`src/rtl/pipe_ctrl.sv`:
```
// Stall/flush sequencer for the 5-stage pipeline: merges ID hazards, multi-cycle EX ops and debug halt/step.
// state | meaning: RUN normal issue | MC multi-cycle op holds EX | HALT debug halt, fetch held | STEP single-step issue
module pipe_ctrl #(
    parameter int MC_LAT = 4,
    parameter int CW     = 4
) (
    input  logic       clk,
    input  logic       rst,
    input  logic       load_stall_i,
    input  logic       branch_i,
    input  logic       mc_start_i,
    input  logic       halt_req_i,
    input  logic       step_req_i,
    output logic       stall_if_o,
    output logic       stall_id_o,
    output logic       stall_ex_o,
    output logic       flush_ifid_o,
    output logic       flush_idex_o,
    output logic       bubble_mem_o,
    output logic       mc_busy_o,
    output logic       halted_o,
    output logic [1:0] state_o
);

    typedef enum logic [1:0] {
        RUN  = 2'd0,
        MC   = 2'd1,
        HALT = 2'd2,
        STEP = 2'd3
    } state_t;

    localparam logic [CW-1:0] MC_LOAD = CW'(MC_LAT - 1);
    localparam logic [CW-1:0] CNT_ONE = CW'(1);

    state_t        state_q, state_d;
    logic [CW-1:0] cnt_q, cnt_d;
    logic          issue;
    logic          stall_if_c, stall_id_c, stall_ex_c;
    logic          flush_ifid_c, flush_idex_c, bubble_mem_c;

    always_ff @(posedge clk or posedge rst) begin
        if (rst) begin
            state_q <= RUN;
            cnt_q   <= '0;
        end else begin
            state_q <= state_d;
            cnt_q   <= cnt_d;
        end
    end

    always_comb begin
        state_d      = state_q;
        cnt_d        = cnt_q;
        stall_if_c   = 1'b0;
        stall_id_c   = 1'b0;
        stall_ex_c   = 1'b0;
        flush_ifid_c = 1'b0;
        flush_idex_c = 1'b0;
        bubble_mem_c = 1'b0;
        issue        = ((state_q == RUN) || (state_q == STEP)) && !load_stall_i;

        unique case (state_q)
            RUN, STEP: begin
                // a load-use stall leaves branch operands stale, so the branch is not honoured
                if (load_stall_i) begin
                    stall_if_c   = 1'b1;
                    stall_id_c   = 1'b1;
                    flush_idex_c = 1'b1;
                end else if (branch_i) begin
                    flush_ifid_c = 1'b1;
                end

                if (issue && mc_start_i) begin
                    state_d = MC;
                    cnt_d   = MC_LOAD;
                end else if (state_q == STEP && load_stall_i) begin
                    state_d = STEP;
                end else if (halt_req_i) begin
                    state_d = HALT;
                end else begin
                    state_d = RUN;
                end
            end
            MC: begin
                stall_if_c   = 1'b1;
                stall_id_c   = 1'b1;
                stall_ex_c   = 1'b1;
                bubble_mem_c = 1'b1;
                if (cnt_q == CNT_ONE) begin
                    state_d = halt_req_i ? HALT : RUN;
                end else begin
                    cnt_d = cnt_q - CNT_ONE;
                end
            end
            HALT: begin
                stall_if_c   = 1'b1;
                stall_id_c   = 1'b1;
                flush_idex_c = 1'b1;
                if (!halt_req_i) begin
                    state_d = RUN;
                end else if (step_req_i) begin
                    state_d = STEP;
                end
            end
            default: state_d = RUN;
        endcase
    end

    // everything reads as idle while reset is held
    assign stall_if_o   = stall_if_c   & ~rst;
    assign stall_id_o   = stall_id_c   & ~rst;
    assign stall_ex_o   = stall_ex_c   & ~rst;
    assign flush_ifid_o = flush_ifid_c & ~rst;
    assign flush_idex_o = flush_idex_c & ~rst;
    assign bubble_mem_o = bubble_mem_c & ~rst;
    assign mc_busy_o    = (state_q == MC)   & ~rst;
    assign halted_o     = (state_q == HALT) & ~rst;
    assign state_o      = rst ? 2'd0 : state_q;

endmodule

```
`config.mk`:
```
export PLATFORM = asap7
export DESIGN_NAME = pipe_ctrl
export DESIGN_NICKNAME = d
export VERILOG_FILES = /design/src/rtl/pipe_ctrl.sv
export SDC_FILE = /design/constraint.sdc
export NUM_CORES = 1
export LEC_CHECK = 0
export ABC_AREA = 1
export BUFFER_PORTS_ARGS = -buffer_cell BUFx2_ASAP7_75t_R
export CAP_MARGIN = 0
export CORE_AREA = 1.5 1.5 6.1 6.3
export CORNER = WC
export DETAILED_ROUTE_END_ITERATION = 8
export DIE_AREA = 0 0 7.6 7.8
export PLACE_DENSITY_LB_ADDON = 0.3
export REMOVE_ABC_BUFFERS = 1
export SKIP_LAST_GASP = 1
export SLEW_MARGIN = 20
export SYNTH_ARGS = -nofsm -noshare
export SYNTH_HDL_FRONTEND = slang
export SYNTH_SLANG_ARGS = --single-unit
```
`constraint.sdc`:
```
# times in ps, capacitances in fF
create_clock -name clk -period 380 [get_ports clk]
set_input_delay 0 -clock clk [delete_from_list [all_inputs] [get_ports clk]]
set_output_delay 0 -clock clk [all_outputs]
set_load 2 [all_outputs]
```
==> results.md, run 1 <==
| Metric | Value |
|:---|:---|
| Result of the run | completed |
| Area contributors post-synth | DFFASRHQNx1_ASAP7_75t_R 29%, NAND3x1_ASAP7_75t_R 10%, NAND2x1_ASAP7_75t_R 10%, OAI21x1_ASAP7_75t_R 7.4%, NOR2x1_ASAP7_75t_R 6.7% |
| CTS tree | done |
| Total power density per cell area | 12500 nW/um2 |
| H-tree levels | 1 |
| PortBufs | 16 |
| CTS buffer count | 3 |
| Die width | 7.60 um |
| Final ANT Viol Nets | 0 |
| Final setup TNS | 0 ps |
| Primary flip-flop cell chosen by synthesis mapping | DFFASRHQNx1_ASAP7_75t_R |
| Final period utilization | 93.5% |
| Max-cap violation count | 0 |
| CP Max Fanout | 6 |
| Number of inserted diodes | 0 |
| Number of global-route vias before repair | 624 |
| Wire length of the first global-routing pass | 261 um |
| Source of the critical timing path | state_q[1] |
| Boundary pin count | 17 |
| Switching power total | 0.0650 mW |
| Largest net degree at the start of global routing | 9 |
| Crit path arrival time | 355 ps |
| Worst Path Required | 380 ps |
| Total number of vias | 602 |
| Number of iterations in the first detailed-routing pass | 2 |
| Unrepaired setup endpoints after global routing | false |
| Net Sw Frac | 49.6% |
| Count of standard-cell rows | 17 |
| Maximum clock path buffer count | 2 |
| Reg2Reg Setup Slack | 27 ps |
| Least-Margin Pin Slew | 114 ps |
| Largest area contributor in the synthesized netlist | DFFASRHQNx1_ASAP7_75t_R |
| Last element of the critical path | flush_ifid_o |
| Final hold violation count | 0 |
| Static leakage power | 96.8 nW |
| Top cell types by occurrence after synthesis | 10 x INVx1_ASAP7_75t_R, 9 x NAND2x1_ASAP7_75t_R, 6 x DFFASRHQNx1_ASAP7_75t_R, 6 x NOR2x1_ASAP7_75t_R |
| Avg Inst Size Synth | 0.119 um2 |
| Routability congestion estimate | 0.458 |
| Max Freq | 2810 MHz |
| Fraction of registers with async set/reset | 100% |
| Number of clock sinks | 6 |
| Cell at the root of the clock tree | BUFx2_ASAP7_75t_R |
| Critical R2R Capture | state_q[1] |
| Final net count | 100 |
| Cts repair resizes | 0 |
| Largest vdd supply drop | 2.90 mV |
| Sum of routed wire length over all layers | 151 um |
| Crit. End Element | primary output |
| Worst hold-check path type | primary input to async pin |
| Synth-to-Final Area Change | 34.0% |
| Clock group share of total power | 8.7% |
| Final Max Tran Viols | 0 |
| Global-route usage over all layers | 3.53% |
| Die boundary height | 7.80 um |
| PnR Total Power | 0.131 mW |
| Sequential cell fraction of total power | 25.5% |
| Reg-to-reg critical path startpoint | state_q[1] |
| Syn. warnings | 1 |
| Startpoint class of the critical path | flop |
| Initial DRC count | 5 |
| Clock transition at the registers of the reported paths | 20 ps |
| Number of cells on the worst reg-to-reg path | 6 |
| Vias per cell | 4.82 |
| Most instantiated library cell after synthesis | INVx1_ASAP7_75t_R |
| Synth unique cells | 18 |
| Fraction of power consumed by combinational cells | 65.8% |
| Routed length per placed instance | 1.21 um |
| Clock skew | 2.41 ps |
| Critical Setup Path Class | flop to primary output |
| Share of the synthesized area in the top cell type | 29.0% |
| Number of DRC violations after detailed routing | 0 |
| Synth Register Bits | 6 |
| Effective utilization at floorplan | 37.7% |
| Die area | 59.3 um2 |
| Insertion delay to the later sink of the worst-skew pair | 52 ps |
| Fraction of layout instances using a drive strength above 1 | 37.4% |
| Fraction of the yosys area taken by sequential cells | 29.0% |
| Internal power consumption | 0.0661 mW |
| Post-Syn Area | 7.84 um2 |
| Synthesized netlist cell count | 66 |
| Number of endpoints failing setup at the final stage | 0 |
| Tightest slew margin relative to the limit | 64.4% |
| Total gr overflow | 0 |
| Final HPWL from detailed placement | 130 um |
| Tmin final | 355 ps |
| Standard cell core area | 20.8 um2 |
[worst min path at each step]
stage / to / depth (start not counted)
2_1_floorplan: cnt_q[0] / 1
3_3_place_gp: state_q[1] / 2
3_5_place_dp: state_q[1] / 2
4_1_cts: state_q[1] / 3
5_1_grt: state_q[1] / 3
6_report: state_q[0] / 3
[state kept, by name, summed over array words and instances (netlist names)]
name / flops
cnt_q: 4
state_q: 2
[logic make-up after synthesis]
kind of cell | synth area share [%]
flops | 29.0
simple gates | 44.6
compound gates | 14.1
buf+inv | 11.7
other cells | 0.558
[power by group through the flow]
| stage | clock, mW | combinational [mW] | sequential [mW] |
|---|---|---|---|
| after floorplan | 0 | 0.0691 | 0.0347 |
| after global placement | 0 | 0.0859 | 0.0335 |
| after detailed placement | 0 | 0.0865 | 0.0338 |
| after CTS | 0.0119 | 0.0871 | 0.0335 |
| after global routing | 0.0125 | 0.0914 | 0.0342 |
| final | 0.0114 | 0.0863 | 0.0335 |
[stage by stage]
step	area, um2	utilization, %	hold WS (ps)	instances	worst slack, ps
2_1_floorplan	7.84	-	-4.59	68	33.2
3_3_place_gp	10.1	48.7	39.5	120	36.0
3_5_place_dp	10.1	48.7	42.5	120	27.9
4_1_cts	10.5	50.5	4.37	125	20.0
5_1_grt	10.5	50.5	6.37	125	6.46
6_report	10.5	50.5	5.11	125	24.5
[routing by layer]
layer  global-route usage, %  wire length, um  part of all wire, %
M2                      6.16               53                   35
M7                         0                0                    0
M3                      7.63               78                   52
M4                     0.757                5                  3.3
M5                      2.75               13                  8.6
M6                         0                0                    0
[cells in the final DEF, fill, tap and decap left out]
cell type / Yosys / routed
AO21x1_ASAP7_75t_R: 2 / 2
NAND2x1_ASAP7_75t_R: 9 / 9
OAI21x1_ASAP7_75t_R: 5 / 5
INVx1_ASAP7_75t_R: 10 / 10
NOR2x1_ASAP7_75t_R: 6 / 6
AND2x2_ASAP7_75t_R: 4 / 4
DFFASRHQNx1_ASAP7_75t_R: 6 / 6
NAND3x1_ASAP7_75t_R: 5 / 5
AOI21x1_ASAP7_75t_R: 3 / 3
NAND2x2_ASAP7_75t_R: 1 / 1
AND3x1_ASAP7_75t_R: 4 / 4
AND2x4_ASAP7_75t_R: 1 / 1
OR2x2_ASAP7_75t_R: 1 / 1
BUFx2_ASAP7_75t_R: 3 / 23
NOR3x1_ASAP7_75t_R: 1 / 1
NOR2x2_ASAP7_75t_R: 1 / 1
TIEHIx1_ASAP7_75t_R: 1 / 6
INVx4_ASAP7_75t_R: 3 / 3
[worst max-delay path: stages, from the launching register on]
cell,delay (ps)
DFFASRHQNx1_ASAP7_75t_R,118
NAND2x2_ASAP7_75t_R,57
INVx4_ASAP7_75t_R,26
NOR2x1_ASAP7_75t_R,27
AND3x1_ASAP7_75t_R,40
BUFx2_ASAP7_75t_R,33
[final cells by class]
class	instances	area [um2]
well taps	34	0.991
repair buffers	20	1.46
flip-flops and latches	6	2.27
clock buffers	3	0.219
tie cells	6	0.262
fillers	128	10.3
inverters	13	0.700
multi-input cells	43	4.61
[timing repair]
item                                   4_1_cts  5_1_grt
endpoints found under the hold margin        7        0
setup buffers                                0        0
hold buffers                                 2        0
Note: power is estimated with default switching activity, not from simulation.
==> inputs of run 2 (changes only) <==
--- a/config.mk
+++ b/config.mk
@@ -6,13 +6,14 @@
 export NUM_CORES = 1
 export LEC_CHECK = 0
 export ABC_AREA = 1
+export ABC_CLOCK_PERIOD_IN_PS = 380
 export BUFFER_PORTS_ARGS = -buffer_cell BUFx2_ASAP7_75t_R
 export CAP_MARGIN = 0
 export CORE_AREA = 1.5 1.5 6.1 6.3
 export CORNER = WC
 export DETAILED_ROUTE_END_ITERATION = 8
 export DIE_AREA = 0 0 7.6 7.8
-export PLACE_DENSITY_LB_ADDON = 0.3
+export PLACE_DENSITY = 0.66
 export REMOVE_ABC_BUFFERS = 1
 export SKIP_LAST_GASP = 1
 export SLEW_MARGIN = 20
==> results.md, run 2 (synthesis results as in run 1) <==
| Metric | Value |
|:---|:---|
| Result of the run | completed |
| CP Max Fanout | 5 |
| Crit path arrival time | 370 ps |
| Boundary pin count | 17 |
| Vias per cell | 4.46 |
| Reg2Reg Setup Slack | 35 ps |
| CTS buffer count | 3 |
| Standard cell core area | 20.8 um2 |
| Synth-to-Final Area Change | 34.0% |
| GR Layer Usage M4 | 1.51% |
| Peak-usage layer in the global routing report | M2 |
| Startpoint class of the critical path | flop |
| Final hold violation count | 0 |
| Cell at the root of the clock tree | BUFx2_ASAP7_75t_R |
| Final HPWL from detailed placement | 125 um |
| Most frequent standard cell in the layout excluding fill and tap cells | BUFx2_ASAP7_75t_R |
| Total number of vias | 558 |
| Tightest slew margin relative to the limit | 64.4% |
| Worst hold-check path type | primary input to async pin |
| Pre-CTS WS | 35.3 ps |
| Number of clock sinks | 6 |
| Number of endpoints failing setup at the final stage | 0 |
| Unrepaired setup endpoints after global routing | false |
| Post-route design area | 10.5 um2 |
| Most flop-heavy register | cnt_q |
| Die boundary height | 7.80 um |
| Final period utilization | 90.8% |
| Global-route usage over all layers | 3.13% |
| Number of buffers inserted to repair setup after CTS | 0 |
| Wire length of the first global-routing pass | 230 um |
| Max Freq | 2900 MHz |
| Final Max Tran Viols | 0 |
| Dpl cells | 120 |
| Tmin final | 345 ps |
| Number of cells on the worst reg-to-reg path | 6 |
| Least-Margin Pin Slew | 114 ps |
| Largest vdd supply drop | 3.48 mV |
| Clock transition at the registers of the reported paths | 21 ps |
| Fin worst setup slack | 35.0 ps |
| Largest net degree at the start of global routing | 9 |
| Critical R2R Capture | state_q[1] |
| Number of DRC violations after detailed routing | 0 |
| Number of inserted diodes | 0 |
| Reg-to-reg critical path startpoint | cnt_q[0] |
| Number of global-route vias before repair | 534 |
| Max-cap violation count | 0 |
| Global Route M3 Usage | 5.52% |
| Final setup TNS | 0 ps |
| Critical Setup Path Class | flop to flop |
| Routability congestion estimate | 0.474 |
| Cell area after placement | 10.1 um2 |
| Effective utilization at floorplan | 37.7% |
| Final standard cell count with taps included and fillers excluded | 125 |
| Crit. End Element | flop |
| Insertion delay to the later sink of the worst-skew pair | 54 ps |
| Initial DRC count | 10 |
| Fraction of layout instances using a drive strength above 1 | 37.4% |
| Finished Core Util | 50.5% |
| Final net count | 100 |
| Worst hold slack | 1.90 ps |
| Maximum clock path buffer count | 2 |
| Clock skew | 3.56 ps |
| Final ANT Viol Nets | 0 |
| Max FFs per register | 4 |
| Commonest cells after routing, fill and taps aside | 23 x BUFx2_ASAP7_75t_R, 10 x INVx1_ASAP7_75t_R, 9 x NAND2x1_ASAP7_75t_R |
| Routed length per placed instance | 1.10 um |
| Number of iterations in the first detailed-routing pass | 2 |
| Sum of routed wire length over all layers | 138 um |
| GR Layer Usage M2 | 6.82% |
| PortBufs | 16 |
| CTS tree | done |
| Total gr overflow | 0 |
| Largest registers ranked by flip-flop count | cnt_q x4, state_q x2 |
| Die width | 7.60 um |
| Worst Path Required | 404 ps |
| H-tree levels | 1 |
| Die area | 59.3 um2 |
| Static leakage power | 96.8 nW |
| Total power density per cell area | 12400 nW/um2 |
| PnR Total Power | 0.131 mW |
| Count of standard-cell rows | 17 |
==> run 2: cell counts in the layout (fill, tap and decap cells not counted) <==
Identical to the previous run, type by type.
==> run 2: cell type report <==
type / instances / area [um2]
repair buffers: 20 / 1.46
tie cells: 6 / 0.262
multi-input cells: 43 / 4.61
fillers: 132 / 10.3
well taps: 34 / 0.991
flip-flops and latches: 6 / 2.27
inverters: 13 / 0.700
clock buffers: 3 / 0.219
==> run 2: worst max path at each step <==
stage	start	endpoint	slack [ps]	cells past startpoint
after floorplan	state_q[0]	state_q[1]	33	7
after global placement	cnt_q[0]	state_q[1]	42	6
after detailed placement	cnt_q[0]	state_q[1]	35	6
after CTS	cnt_q[0]	state_q[1]	32	6
after global routing	cnt_q[0]	state_q[1]	20	6
final	cnt_q[0]	state_q[1]	35	6
==> run 2: repair_timing <==
action | CTS | global route
hold buffers | 2 | 0
gates resized for setup | 0 | 0
endpoints found under the hold margin | 7 | 0
==> run 2: routing by layer <==
layer	routed length, um	vias to the layer above
M5	5	0
M6	0	0
M4	11	5
M3	57	30
M2	63	278
M1	-	245
M7	0	-
==> run 2: worst max-delay path: stages (launching register included) <==
cell and delay [ps]:
DFFASRHQNx1_ASAP7_75t_R 101, INVx1_ASAP7_75t_R 43, NAND2x1_ASAP7_75t_R 26, OAI21x1_ASAP7_75t_R 62, INVx4_ASAP7_75t_R 30, NOR2x2_ASAP7_75t_R 23, AND2x4_ASAP7_75t_R 31
==> run 2: power breakdown <==
group	switching (mW)	internal [mW]	leakage [nW]
logic	0.0514	0.0349	79.8
registers	0.00761	0.0250	14.1
clock network	0.00541	0.00623	2.83
total	0.0644	0.0661	96.8
